`config.mk`:
```
export PLATFORM = asap7
export DESIGN_NAME = uart_tx_fifo
export DESIGN_NICKNAME = d
export VERILOG_FILES = /design/src/rtl/uart_tx_fifo.sv
export SDC_FILE = /design/constraint.sdc
export NUM_CORES = 1
export LEC_CHECK = 0
export ABC_AREA = 0
export BUFFER_PORTS_ARGS = -buffer_cell BUFx2_ASAP7_75t_R
export CORE_MARGIN = 1.2
export CORE_UTILIZATION = 56
export CORNER = WC
export DETAILED_ROUTE_END_ITERATION = 8
export GPL_TIMING_DRIVEN = 0
export MAX_ROUTING_LAYER = M5
export PLACE_DENSITY = 0.79
export RECOVER_POWER = 50
export REMOVE_ABC_BUFFERS = 1
export SLEW_MARGIN = 30
export SYNTH_ARGS = -nofsm -noshare
export SYNTH_HDL_FRONTEND = slang
export SYNTH_SLANG_ARGS = --single-unit
```
`constraint.sdc`:
```
# times in ps, capacitances in fF
create_clock -name clock -period 520 [get_ports clock]
set_input_delay 78 -clock clock [delete_from_list [all_inputs] [get_ports clock]]
set_output_delay 78 -clock clock [all_outputs]
set_load 5 [all_outputs]
```
`src/rtl/uart_tx_fifo.sv`:
```
// UART transmitter with an integrated circular transmit FIFO.
// Frames are start, 5-8 data bits LSB first, optional parity, then 1 or 2 stop bits.
// Frame configuration and bit divisor are latched when a byte leaves the FIFO.
module uart_tx_fifo #(
  parameter int unsigned DEPTH = 4,
  parameter int unsigned DIV_0 = 5208,
  parameter int unsigned DIV_1 = 2604,
  parameter int unsigned DIV_2 = 1302,
  parameter int unsigned DIV_3 = 434,
  parameter int unsigned DIV_W = 16
) (
  input  logic                         clock,
  input  logic                         rst,
  input  logic                         send,
  input  logic [7:0]                   data_in,
  output logic                         ready,
  output logic                         overflow,
  output logic [$clog2(DEPTH+1)-1:0]   fifo_level,
  input  logic [1:0]                   baud_rate,
  input  logic [1:0]                   parity_type,
  input  logic                         stop_bits,
  input  logic [1:0]                   data_length,
  output logic                         data_out,
  output logic                         tx_active,
  output logic                         tx_done
);

  localparam int unsigned PW = $clog2(DEPTH);
  localparam int unsigned LW = $clog2(DEPTH + 1);

  typedef enum logic [2:0] {StIdle, StStart, StData, StParity, StStop} state_e;

  logic [7:0]       mem [DEPTH];
  logic [PW-1:0]    wr_ptr_q, rd_ptr_q;
  logic [LW-1:0]    count_q;
  logic             full, push, pop;

  state_e           state_q;
  logic [DIV_W-1:0] baud_cnt_q, div_q, div_sel;
  logic [7:0]       byte_q;
  logic [1:0]       parity_q, len_q;
  logic             stop2_q, stop_idx_q;
  logic [2:0]       bit_idx_q, last_idx;
  logic             bit_end, parity_en, parity_bit;
  logic [7:0]       masked;

  assign full       = (count_q == LW'(DEPTH));
  assign ready      = !full;
  assign fifo_level = count_q;
  // A full FIFO refuses a push even if a pop happens on the same edge.
  assign push       = send && !full;
  assign pop        = (state_q == StIdle) && (count_q != '0);

  // Divisor select, data-length decode and parity over the latched frame.
  always_comb begin
    div_sel = DIV_W'(DIV_0);
    unique case (baud_rate)
      2'b00:   div_sel = DIV_W'(DIV_0);
      2'b01:   div_sel = DIV_W'(DIV_1);
      2'b10:   div_sel = DIV_W'(DIV_2);
      default: div_sel = DIV_W'(DIV_3);
    endcase
    last_idx   = {1'b0, len_q} + 3'd4;
    masked     = byte_q & (8'hFF >> (2'd3 - len_q));
    parity_en  = (parity_q == 2'b01) || (parity_q == 2'b10);
    parity_bit = (parity_q == 2'b01) ? ~^masked : ^masked;
    bit_end    = (baud_cnt_q == div_q - DIV_W'(1));
  end

  // FIFO storage; entries need no reset since the level gates every read.
  always_ff @(posedge clock) begin
    if (push) mem[wr_ptr_q] <= data_in;
  end

  // FIFO pointers, occupancy and the registered overflow pulse.
  always_ff @(posedge clock or negedge rst) begin
    if (!rst) begin
      wr_ptr_q <= '0;
      rd_ptr_q <= '0;
      count_q  <= '0;
      overflow <= 1'b0;
    end else begin
      overflow <= send && full;
      if (push) wr_ptr_q <= wr_ptr_q + PW'(1);
      if (pop)  rd_ptr_q <= rd_ptr_q + PW'(1);
      if (push && !pop)      count_q <= count_q + LW'(1);
      else if (pop && !push) count_q <= count_q - LW'(1);
    end
  end

  // Transmit FSM with bit timer and registered line outputs.
  always_ff @(posedge clock or negedge rst) begin
    if (!rst) begin
      state_q    <= StIdle;
      baud_cnt_q <= '0;
      div_q      <= DIV_W'(DIV_0);
      byte_q     <= '0;
      parity_q   <= '0;
      len_q      <= '0;
      stop2_q    <= 1'b0;
      stop_idx_q <= 1'b0;
      bit_idx_q  <= '0;
      data_out   <= 1'b1;
      tx_active  <= 1'b0;
      tx_done    <= 1'b0;
    end else begin
      tx_done <= 1'b0;
      if (state_q != StIdle) baud_cnt_q <= bit_end ? '0 : baud_cnt_q + DIV_W'(1);
      unique case (state_q)
        StIdle: begin
          if (pop) begin
            byte_q     <= mem[rd_ptr_q];
            div_q      <= div_sel;
            parity_q   <= parity_type;
            stop2_q    <= stop_bits;
            len_q      <= data_length;
            baud_cnt_q <= '0;
            data_out   <= 1'b0;
            tx_active  <= 1'b1;
            state_q    <= StStart;
          end
        end
        StStart: begin
          if (bit_end) begin
            bit_idx_q <= '0;
            data_out  <= byte_q[0];
            state_q   <= StData;
          end
        end
        StData: begin
          if (bit_end) begin
            if (bit_idx_q == last_idx) begin
              if (parity_en) begin
                data_out <= parity_bit;
                state_q  <= StParity;
              end else begin
                data_out   <= 1'b1;
                stop_idx_q <= 1'b0;
                state_q    <= StStop;
              end
            end else begin
              bit_idx_q <= bit_idx_q + 3'd1;
              data_out  <= byte_q[bit_idx_q + 3'd1];
            end
          end
        end
        StParity: begin
          if (bit_end) begin
            data_out   <= 1'b1;
            stop_idx_q <= 1'b0;
            state_q    <= StStop;
          end
        end
        StStop: begin
          if (bit_end) begin
            if (stop_idx_q == stop2_q) begin
              tx_done   <= 1'b1;
              tx_active <= 1'b0;
              state_q   <= StIdle;
            end else begin
              stop_idx_q <= 1'b1;
            end
          end
        end
        default: state_q <= StIdle;
      endcase
    end
  end

endmodule

```
# After elaboration in Yosys (flattened, before gate mapping)
# Memories as Yosys holds them, arrays and structs flattened. A register that Yosys moved wholly into a read port is not among the register bits.
# Index checks and enable logic that the tools add are counted.
# classes
add_sub_neg	9
n_mul	0
div	0
magnitude_cmp	1
eq_ne	22
shifts	1
muxes	46
n_bitwise	1
reduce_logical	27
# ops
op	count
2-to-1 mux 16 bit	4
2-to-1 mux 3 bit	13
one-hot mux 13 bit (3 select lines)	1
2-to-1 mux 1 bit	22
inequality test 2 bit, second input constant	10
adder 16 x 1 -> 16 bit, second input constant	1
== test 16 bit	1
subtractor 16 x 1 -> 16 bit, second input constant	1
one-hot mux 3 bit (5 select lines)	1
AND reduction 7 bit	2
nonzero test 3 bit	3
bitwise AND 8 bit	1
AND reduction 4 bit	2
XNOR reduction 8 bit	1
parity 8 bit	1
>> shifter 8 x 2 -> 8 bit, first input constant	1
adder 3 x 1 -> 3 bit, second input constant	2
== test 3 x 2 -> 1 bit, second input constant	2
== test 3 bit, second input constant	2
one-hot mux 3 bit (2 select lines)	1
nonzero test 2 bit	3
logical AND 1 bit	5
AND reduction 5 bit	1
adder 2 x 1 -> 2 bit, second input constant	2
other kinds (19)	24
# word_totals
ff_bits	55
latchBits	0
ram_bits	32
mem_bits_ro	0
inputBits	18
output_inout_bits	8
elab_cells	123
mem_count	1
# mem_list
name	depth	width	read_ports	rd_clocked_by_memory_dff	wr	line_no	text
mem	4	8	1	1	1	33	logic [7:0] mem [DEPTH];

# Longest topological paths before layout
# Gate-level depths: netlist (run 1).
# depth
ltp_word	9
depth_mapped	9
depth_no_buf	8

# Worst setup path after synthesis (run 1)
# Ideal clock, no wire load.
# synth_timing
path_type	register -> register
from	register div_q[5]
to	register stop_idx_q
setup_ps	34.0
t_arrival_ps	564.6
required_time_ps	486.0
slack_ps	-78.6
stages_incl_launch_ff	9
n_path_buf	0
period_less_slack_ps	598.6
path_cell_list	DFFASRHQNx1 > AND4x1 > AND3x1 > XNOR2x2 > OR5x1 > OR3x1 > OR3x1 > NAND2x1 > OA21x2
# synth_between
elab_chain_len	4
elab_cells_between_ends	6
classes_between	1 x add/sub; 4 x eq/ne; 1 x reduce/logical
# synth_lines
item	line_no	text
from (decl)	39	logic [DIV_W-1:0] baud_cnt_q, div_q, div_sel;
from (signal assigned)	96	div_q <= DIV_W'(DIV_0);
from (signal assigned)	113	div_q <= div_sel;
subtractor 16 x 1 -> 16 bit (*)	67	bit_end = (baud_cnt_q == div_q - DIV_W'(1));
== test 16 bit (*)	67	
inequality test 2 bit (no line)	--	
AND reduction 7 bit (no line) (*)	--	
to (signal assigned)	101	stop_idx_q <= 1'b0;
to (signal assigned)	138	stop_idx_q <= 1'b0;
to (signal assigned)	150	stop_idx_q <= 1'b0;
to (decl)	42	logic stop2_q, stop_idx_q;
# Every way passes the cells marked *; elsewhere a longest branch is shown, timed or not.
# A chain may end at the register's enable or synchronous reset.

# Final worst setup path (run 1)
# layout_timing
from	register div_q[3]
to	register stop_idx_q
# Same word-level chain as after synthesis.

==> results of run 1 <==
-- cells by family (layout without fill, tap and decap cells) --
logic type             Yosys count  count (layout)
buffers and inverters           67             131
AND/OR/NAND/NOR                196             196
flip-flops                      88              88
XOR/XNOR                        36              36
AO/OA/AOI/OAI                  122             122
other                            1              56
-- through the flow --
stage	instances	power, mW
detailed placement	657	0.743
global placement	647	0.721
floorplan	540	0.675
finish	711	0.876
CTS	705	0.872
global route	711	0.908
-- cells in the mapped netlist, types with 2 or more instances --
master	instances	share of area, %
AO21x1	57	7.1
DFFASRHQNx1	56	30
NOR2x1	44	5.5
INVx1	42	2.6
AND2x2	38	4.7
NAND2x1	34	4.2
DFFHQNx1	32	13
OR3x1	29	3.6
AND3x1	23	2.8
BUFx2	22	2.3
XNOR2x2	22	5.0
OAI21x1	18	3.0
AOI21x1	14	2.3
OA21x2	13	1.9
XOR2x2	13	3.0
OA211x2	11	1.8
OR2x2	7	0.87
OR4x1	7	1.0
OR5x1	5	0.83
AND4x1	4	0.58
AOI211x1	3	0.74
AOI22x1	3	0.62
BUFx3	3	0.37
NOR3x1	2	0.45
-- state kept, by name, indices dropped and copies added, names as in the netlist --
signal      flops
state_q         3
overflow        1
data_out        1
stop2_q         1
stop_idx_q      1
fifo_level      3
rd_ptr_q        2
byte_q          8
wr_ptr_q        2
bit_idx_q       3
div_q           9
baud_cnt_q     16
tx_done         1
len_q           2
parity_q        2
mem            32
tx_active       1
-- worst register-to-register path: cells and delay by family (launching register included) --
| kind | cells | stage delay [ps] |
|---|---|---|
| and+or+nand+nor | 6 | 313 |
| DFF | 1 | 113 |
| buffers and inverters | 1 | 41 |
| AOI/OAI and AO/OA | 1 | 35 |
| xor gates and xnor gates | 1 | 55 |
-- layout make-up --
type,count,area (um^2)
clock buffers,11,1.79
multi-input cells,354,36.7
fillers,639,41.6
inverters,42,1.84
clock inverters,4,0.292
tie cells,56,2.45
repair buffers,74,6.12
well taps,82,2.39
flip-flops and latches,88,30.6
-- where the power goes --
part           switching (mW)  internal (mW)
Clock                  0.0536         0.0571
Sequential             0.0570          0.243
Combinational           0.211          0.252
Total                   0.322          0.553
-- metal layers --
| layer | share of wire [%] | wire [um] | track usage (%) | up-vias |
|---|---|---|---|---|
| M1 | - | - | - | 1877 |
| M2 | 38 | 462 | 18.2 | 2662 |
| M3 | 53 | 638 | 17.9 | 198 |
| M4 | 6.1 | 73 | 1.72 | 23 |
| M5 | 2.7 | 32 | 2.86 | 0 |
| M6 | 0 | 0 | - | 0 |
| M7 | 0 | 0 | - | - |
-- worst max-delay path by stage --
stage | start | to | slack (ps) | depth (start not counted)
floorplan | div_q[3] | stop_idx_q | -109 | 8
finish | div_q[3] | stop_idx_q | -62 | 9
detailed placement | div_q[3] | stop_idx_q | -157 | 8
global placement | div_q[3] | stop_idx_q | -147 | 8
global route | div_q[3] | stop_idx_q | -74 | 9
CTS | div_q[3] | stop_idx_q | -59 | 9
-- repair_timing --
item	4_1_cts	5_1_grt
setup endpoints to repair	25	26
hold buffers	1	1
gates resized for setup	14	2
hold endpoints to repair	16	1
pin swaps	19	13
setup buffers	32	1
==> run summary, run 1 <==
status -> complete, but fails checks
violated checks -> negative setup slack
post-layout util -> 66.4%
final period utilization -> 112%
simple-gate share of the synthesized area -> 25.1%
routed wire length -> 1210 um
min Tclk post-route -> 582 ps
Synth async-reset ratio -> 63.6%
xor and xnor area share after synthesis -> 8.20%
RSZ-0062 raised after global routing -> yes
Chip Height -> 13.6 um
largest net degree at the start of global routing -> 24
reg2reg end -> stop_idx_q
Fin. Hold Viols -> 0
share of cells above drive strength 1 -> 32.1%
crit-path most repeated cell -> OR3x1
Clock Path Buffers -> 2
Die ar. -> 186 um^2
Max Fanout on Critical Path -> 5
commonest non-fill, non-tap cell in the layout -> AO21x1
worst path required time -> 589 ps
CP top delay family -> simple AND/OR/NAND/NOR gates
GR Overflow Total -> 0
Reg clk slew, reported paths -> 40 ps
post-synthesis compound-gate area fraction -> 18.1%
Placed Instance Area -> 76.8 um^2
setup TNS -> -811 ps
Final Net Count -> 643
drt first pass iters -> 4
dpl hpwl -> 869 um
R2R setup slack -> -62 ps
Max transition margin -> 40.0%
Final Max Tran Viols -> 0
core footprint -> 124 um^2
hold depth -> 2
dominant synthesized flop cell -> DFFASRHQNx1
most frequent cells in the layout -> AO21x1, DFFASRHQNx1, TIEHIx1
CP arrival -> 651 ps
worst setup margin -> -61.7 ps
Area Overhead vs Synth -> 16.3%
adder-cell share of the synthesized area -> 0%
actual slew at the worst max-slew pin -> 192 ps
yosys warns -> 1
routed vias/inst -> 6.69
CP peak stage delay -> 113 ps
worst r2r src -> div_q[3]
port buffer count -> 25
vias in the first global route -> 4563
worst path bufs/invs -> 1
Yosys cell types -> 32
CTS tree -> built
Synth Area per Inst -> 0.138 um^2
Synth Instances -> 510
Clock Sinks -> 88
R2R cell count -> 9
Inserted Clock Buffers -> 9
Post-Place Worst Slack -> -157 ps
DRC viols -> 0
routed length per instance -> 1.70 um
# rows -> 41
VDD IR-drop max -> 6.06 mV
main combinational cell family by area after synthesis -> simple AND/OR/NAND/NOR gates
Detailed Route Iter0 Violations -> 100
Worst-Skew Late Latency -> 95 ps
initial core utilization -> 57.1%
first-pass GRT wire length -> 2030 um
sequential element share of the synthesized area -> 43.3%
Fin Clk Skew -> 7.51 ps
synthesized area -> 70.6 um^2
PwrDens -> 10700 nW/um^2
Antenna Cells -> 0
Die Width -> 13.6 um
leakage -> 866 nW
kind of critical path -> flop to flop
Design Area, Final -> 82.2 um^2
Worst setup SP type -> flop
via count -> 4760
GRT Total Usage -> 10.9%
#FFs+latches synth -> 88
crit path cell chain -> BUFx3 > AND3x1 > XNOR2x2 > OR3x1 > OR5x1 > OR3x2 > OR3x1 > NAND2x1 > OA21x2
max cap viols -> 0
Hold WC Path Type -> input pin to flop
routability cong. -> 0.571
CP endpoint kind -> flop
Slowest-stage cell, CP -> DFFASRHQNx1
Hold Worst Slack -> 5.62 ps
boundary pin count -> 26
Final setup viols -> 21
Hold Startpoint -> baud_rate[1]
Antenna Nets Post-Route -> 0
Achievable Freq -> 1.72 GHz
H-tree depth -> 3
Hold Crit Endpoint -> div_q[11]
clock root cell -> BUFx4
Power figures use the tool's default switching activity.
==> inputs of run 2 (changes only) <==
--- a/config.mk
+++ b/config.mk
@@ -15,7 +15,6 @@
 export MAX_ROUTING_LAYER = M5
 export PLACE_DENSITY = 0.79
 export RECOVER_POWER = 50
-export REMOVE_ABC_BUFFERS = 1
 export SLEW_MARGIN = 30
 export SYNTH_ARGS = -nofsm -noshare
 export SYNTH_HDL_FRONTEND = slang
==> run summary, run 2 (same netlist as run 1, synthesis figures left out) <==
status -> complete, but fails checks (unchanged)
violated checks -> negative setup slack (unchanged)
DRC viols -> 0 (unchanged)
routed vias/inst -> 6.71 (was 6.69)
worst setup margin -> -49.5 ps (was -61.7 ps)
Fin Clk Skew -> 7.90 ps (was 7.51 ps)
commonest non-fill, non-tap cell in the layout -> BUFx2 (was AO21x1)
share of cells above drive strength 1 -> 34.1% (was 32.1%)
Max transition margin -> 41.8% (was 40.0%)
Area Overhead vs Synth -> 18.4% (was 16.3%)
setup TNS -> -619 ps (was -811 ps)
largest net degree at the start of global routing -> 27 (was 24)
boundary pin count -> 26 (unchanged)
Largest register FFs -> 32 (unchanged)
Post-Place Worst Slack -> -96.0 ps (was -157 ps)
# fillers -> 631 (was 639)
clock root cell -> BUFx4 (unchanged)
Reg clk slew, reported paths -> 38 ps (was 40 ps)
post-layout util -> 67.6% (was 66.4%)
initial core utilization -> 57.1% (unchanged)
drt first pass iters -> 3 (was 4)
CP endpoint kind -> flop (unchanged)
routed length per instance -> 1.77 um (was 1.70 um)
Worst setup SP type -> flop (unchanged)
Antenna Cells -> 0 (unchanged)
GR Overflow Total -> 0 (unchanged)
H-tree depth -> 3 (unchanged)
first-pass GRT wire length -> 2120 um (was 2030 um)
# rows -> 41 (unchanged)
RSZ-0062 raised after global routing -> yes (unchanged)
Chip Height -> 13.6 um (unchanged)
Max Fanout on Critical Path -> 5 (unchanged)
PwrDens -> 10700 nW/um^2 (about the same)
worst path required time -> 589 ps (about the same)
GRT Total Usage -> 11.6% (was 10.9%)
VDD IR-drop max -> 5.95 mV (was 6.06 mV)
Worst-Skew Late Latency -> 96 ps (was 95 ps)
Final Max Tran Viols -> 0 (unchanged)
dpl hpwl -> 938 um (was 869 um)
Hold WC Path Type -> input pin to flop (unchanged)
Final Net Count -> 661 (was 643)
CTS tree -> built (unchanged)
Hold Worst Slack -> 7.59 ps (was 5.62 ps)
core footprint -> 124 um^2 (unchanged)
Die Width -> 13.6 um (unchanged)
Clock Sinks -> 88 (unchanged)
max cap viols -> 0 (unchanged)
routed wire length -> 1290 um (was 1210 um)
leakage -> 891 nW (was 866 nW)
kind of critical path -> flop to flop (unchanged)
most frequent cells in the layout -> BUFx2, AO21x1, DFFASRHQNx1, TIEHIx1 (was AO21x1, DFFASRHQNx1, TIEHIx1)
Finished Layout Cells -> 730 (was 711)
port buffer count -> 25 (unchanged)
Fin. Hold Viols -> 0 (unchanged)
Die ar. -> 186 um^2 (unchanged)
actual slew at the worst max-slew pin -> 186 ps (was 192 ps)
Antenna Nets Post-Route -> 0 (unchanged)
Detailed Route Iter0 Violations -> 134 (was 100)
routability cong. -> 0.631 (was 0.571)
Regs by FF count -> mem: 32 flops, baud_cnt_q: 16 flops, div_q: 9 flops (unchanged)
min Tclk post-route -> 569 ps (was 582 ps)
vias in the first global route -> 4563 (unchanged)
Inserted Clock Buffers -> 9 (unchanged)
Final setup viols -> 24 (was 21)
via count -> 4899 (was 4760)
Reg with most FFs -> mem (unchanged)
placed cells -> 674 (was 657)
final period utilization -> 110% (was 112%)
CP arrival -> 639 ps (was 651 ps)
Clock Path Buffers -> 2 (unchanged)
Achievable Freq -> 1.76 GHz (was 1.72 GHz)
-- run 2: routing by layer --
layer / global-route usage (%) / vias to the layer above / wire, um
M4: 1.52 / 33 / 97
M1: - / 1914 / -
M6: - / 0 / 0
M3: 19.1 / 275 / 683
M7: - / - / 0
M2: 19.5 / 2677 / 473
M5: 3.15 / 0 / 38
-- run 2: path summary, 6_finish.rpt --
path | start | endpoint | slack [ps] | cells past startpoint
worst min register to register | byte_q[3] | byte_q[3] | 84 | 1
worst max-delay path | div_q[8] | stop_idx_q | -49 | 8
min in group asynchronous | rst | fifo_level[2] | 20 | 3
worst min-delay path | baud_rate[1] | div_q[11] | 8 | 2
max in group asynchronous | rst | div_q[6] | 305 | 4
worst max register to register | div_q[8] | stop_idx_q | -49 | 8
-- run 2: per-stage QoR --
step | area [um^2] | power, mW
6_report | 83.6 | 0.896
5_1_grt | 83.6 | 0.930
4_1_cts | 83.7 | 0.892
3_5_place_dp | 78.2 | 0.751
3_3_place_gp | 77.6 | 0.742
2_1_floorplan | 73.4 | 0.695
-- run 2: report_power, final --
group / switching (mW) / leakage (nW) / total (mW) / internal, mW
Combinational: 0.224 / 630 / 0.485 / 0.261
Sequential: 0.0519 / 219 / 0.295 / 0.243
Clock: 0.0533 / 42.1 / 0.116 / 0.0629
-- run 2: area by class of cell --
type	instances	area, um^2	share of cell area (%)
sequential	88	30.6	36.6
clock inverter	3	0.219	0.262
tie	56	2.45	2.93
timing repair buffer	70	5.55	6.64
inverter	42	1.84	2.20
buffer	22	1.78	2.13
multi-input combinational	354	36.8	44.0
tap	82	2.39	2.86
clock buffer	13	2.04	2.44
-- run 2: worst max-delay path, cell delays in order, from the launching register on --
cell and delay, ps:
DFFASRHQNx1 110, AND4x2 70, AND3x2 50, XNOR2x2 57, OR5x1 78, OR3x2 67
OR3x1 55, NAND2x1 22, OA21x2 33
-- run 2: what timing repair did --
action | CTS | global route
hold buffers | 3 | 0
setup buffers | 34 | 5
endpoints found under the setup margin | 23 | 27
hold endpoints to repair | 7 | 0
resized for setup | 15 | 9
gates cloned | 0 | 1
pin swaps | 24 | 12
==> inputs of run 3 (changes only) <==
--- a/config.mk
+++ b/config.mk
@@ -7,13 +7,15 @@
 export LEC_CHECK = 0
 export ABC_AREA = 0
 export BUFFER_PORTS_ARGS = -buffer_cell BUFx2_ASAP7_75t_R
+export CELL_PAD_IN_SITES_DETAIL_PLACEMENT = 1
+export CELL_PAD_IN_SITES_GLOBAL_PLACEMENT = 1
 export CORE_MARGIN = 1.2
-export CORE_UTILIZATION = 56
+export CORE_UTILIZATION = 54
 export CORNER = WC
 export DETAILED_ROUTE_END_ITERATION = 8
 export GPL_TIMING_DRIVEN = 0
 export MAX_ROUTING_LAYER = M5
-export PLACE_DENSITY = 0.79
+export PLACE_DENSITY = 0.87
 export RECOVER_POWER = 50
 export SLEW_MARGIN = 30
 export SYNTH_ARGS = -nofsm -noshare
==> constraint.sdc (replaced) <==
# times in ps, capacitances in fF
create_clock -name clock -period 700 [get_ports clock]
set_input_delay 105 -clock clock [delete_from_list [all_inputs] [get_ports clock]]
set_output_delay 105 -clock clock [all_outputs]
set_load 5 [all_outputs]
==> run summary, run 3 (same netlist as run 1, synthesis figures left out) <==
status -> finished, final reports clean (was complete, but fails checks)
Power Total -> 0.616 mW (was 0.896 mW)
clock root cell -> BUFx4 (unchanged)
Hold WC Path Type -> input pin to asynchronous set/reset pin (was input pin to flop)
post-cts sizing count -> 0 (was 15)
GRT Total Usage -> 11.3% (was 11.6%)
GR Overflow Total -> 0 (unchanged)
setup TNS -> 0 ps (was -619 ps)
Worst-Skew Late Latency -> 95 ps (was 96 ps)
max cap viols -> 0 (unchanged)
commonest non-fill, non-tap cell in the layout -> AO21x1 (was BUFx2)
Regs by FF count -> mem: 32 flops, baud_cnt_q: 16 flops, div_q: 9 flops (unchanged)
Net Sw Frac -> 38.3% (was 36.7%)
wire length on M2 -> 515 um (was 473 um)
Fin Clk Skew -> 5.83 ps (was 7.90 ps)
routed length on M3 -> 716 um (was 683 um)
first-pass GRT wire length -> 2160 um (was 2120 um)
CP arrival -> 717 ps (was 639 ps)
vias in the first global route -> 4522 (was 4563)
routed vias/inst -> 6.81 (was 6.71)
Largest register FFs -> 32 (unchanged)
Sw Pwr -> 0.236 mW (was 0.329 mW)
Max Fanout on Critical Path -> 7 (was 5)
Reg with most FFs -> mem (unchanged)
most frequent cells in the layout -> AO21x1, DFFASRHQNx1, TIEHIx1 (was BUFx2, AO21x1, DFFASRHQNx1, TIEHIx1)
Final setup viols -> 0 (was 24)
min Tclk post-route -> 649 ps (was 569 ps)
crit-path most repeated cell -> OR3x1
Reg clk slew, reported paths -> 38 ps (about the same)
routed length per instance -> 1.91 um (was 1.77 um)
CP peak stage delay -> 107 ps (was 110 ps)
CP endpoint kind -> flop (unchanged)
Clock Path Buffers -> 2 (unchanged)
Final Net Count -> 621 (was 661)
crit path cell chain -> BUFx2 > AND3x1 > OR5x1 > OR4x1 > OR3x1 > OR2x2 > OR3x1 > XNOR2x1 > AND2x2 (was AND4x2 > AND3x2 > XNOR2x2 > OR5x1 > OR3x2 > OR3x1 > NAND2x1 > OA21x2)
drt first pass iters -> 4 (was 3)
Die Width -> 13.8 um (was 13.6 um)
PwrDens -> 7810 nW/um^2 (was 10700 nW/um^2)
H-tree depth -> 3 (unchanged)
Final Max Tran Viols -> 0 (unchanged)
Post CTS Setup Buffer Count -> 0 (was 34)
leakage -> 781 nW (was 891 nW)
Detailed Route Iter0 Violations -> 56 (was 134)
M4 wire length -> 57 um (was 97 um)
Worst setup SP type -> flop (unchanged)
Inserted Clock Buffers -> 9 (unchanged)
port buffer count -> 25 (unchanged)
DRC viols -> 0 (unchanged)
Antenna Cells -> 0 (unchanged)
Max transition margin -> 40.9% (was 41.8%)
boundary pin count -> 26 (unchanged)
Area Overhead vs Synth -> 11.6% (was 18.4%)
worst path bufs/invs -> 1 (was 0)
Die ar. -> 191 um^2 (was 186 um^2)
worst path required time -> 767 ps (was 589 ps)
actual slew at the worst max-slew pin -> 189 ps (was 186 ps)
RSZ-0062 raised after global routing -> no (was yes)
core footprint -> 126 um^2 (was 124 um^2)
kind of critical path -> flop to flop (unchanged)
share of cells above drive strength 1 -> 28.5% (was 34.1%)
Slowest-stage cell, CP -> OR5x1 (was DFFASRHQNx1)
CP top delay family -> simple AND/OR/NAND/NOR gates (unchanged)
Chip Height -> 13.8 um (was 13.6 um)
Hold Buf Count CTS -> 0 (was 3)
Antenna Nets Post-Route -> 0 (unchanged)
CTS tree -> built (unchanged)
via count -> 4699 (was 4899)
Fin. Hold Viols -> 0 (unchanged)
logic gate share of total power -> 53.5% (was 54.1%)
routability cong. -> 0.605 (was 0.631)
routed wire length -> 1320 um (was 1290 um)
Clk pwr share -> 10.2% (was 13.0%)
# rows -> 41 (unchanged)
initial core utilization -> 56.0% (was 57.1%)
largest net degree at the start of global routing -> 27 (unchanged)
Seq pwr share -> 36.3% (was 33.0%)
final period utilization -> 92.8% (was 110%)
Achievable Freq -> 1.54 GHz (was 1.76 GHz)
VDD IR-drop max -> 1.86 mV (was 5.95 mV)
Clock Sinks -> 88 (unchanged)
Cell Int Power -> 0.380 mW (was 0.567 mW)
dpl hpwl -> 1030 um (was 938 um)
==> run 3: cell count changes in the layout (fill, tap and decap cells not counted), sizes merged <==
cell	delta
BUF	-40
==> run 3: worst reg2reg max path: stages (launching register included) <==
cell	delay, ps
DFFASRHQNx1	94
BUFx2	50
AND3x1	56
OR5x1	108
OR4x1	87
OR3x1	64
OR2x2	51
OR3x1	58
XNOR2x1	21
AND2x2	32
==> run 3: metal layers <==
layer / vias up / part of all wire [%] / global-route usage [%]
M1: 1834 / - / -
M2: 2694 / 39 / 18.0
M3: 145 / 54 / 19.4
M4: 26 / 4.3 / 1.50
M5: 0 / 2.3 / 2.83
M6: 0 / 0 / -
M7: - / 0 / -
==> run 3: metrics by stage <==
| stage | cells | setup WS [ps] | utilization (%) | cell area (um^2) | hold WS (ps) |
|---|---|---|---|---|---|
| 2_1_floorplan | 565 | 101 | - | 73.0 | 62.2 |
| 3_3_place_gp | 672 | 69.1 | 61.2 | 77.2 | 83.6 |
| 3_5_place_dp | 674 | 63.4 | 61.7 | 77.8 | 85.2 |
| 4_1_cts | 690 | 57.2 | 62.8 | 79.3 | 10.9 |
| 5_1_grt | 690 | 33.5 | 62.5 | 78.8 | 13.1 |
| 6_report | 690 | 50.5 | 62.5 | 78.8 | 19.3 |
==> run 3: layout make-up <==
type                    instances  area [um^2]
fillers                       954         47.3
multi-input cells             354         36.3
flip-flops and latches         88         30.6
tie cells                      56         2.45
well taps                      82         2.39
repair buffers                 27         1.97
plain buffers                  25         1.87
inverters                      42         1.84
clock buffers                  13         1.25
clock inverters                 3        0.219
==> run 3: power by group through the flow <==
stage	clock network (mW)	registers, mW	logic, mW
after global placement	0	0.226	0.324
after CTS	0.0640	0.224	0.332
after floorplan	0	0.220	0.293
final	0.0629	0.224	0.330
after global routing	0.0676	0.227	0.346
after detailed placement	0	0.228	0.331
==> run 3: worst paths after layout <==
kind                              start        endpoint  slack [ps]  cells past startpoint
hold reg to reg               byte_q[3]       byte_q[3]          84                      1
setup reg to reg             state_q[1]  baud_cnt_q[15]          51                      9
max in group asynchronous           rst       div_q[10]         379                      3
min in group clock         baud_rate[1]       div_q[11]          33                      2
setup / recovery             state_q[1]  baud_cnt_q[15]          51                      9
hold / removal                      rst      state_q[0]          19                      1
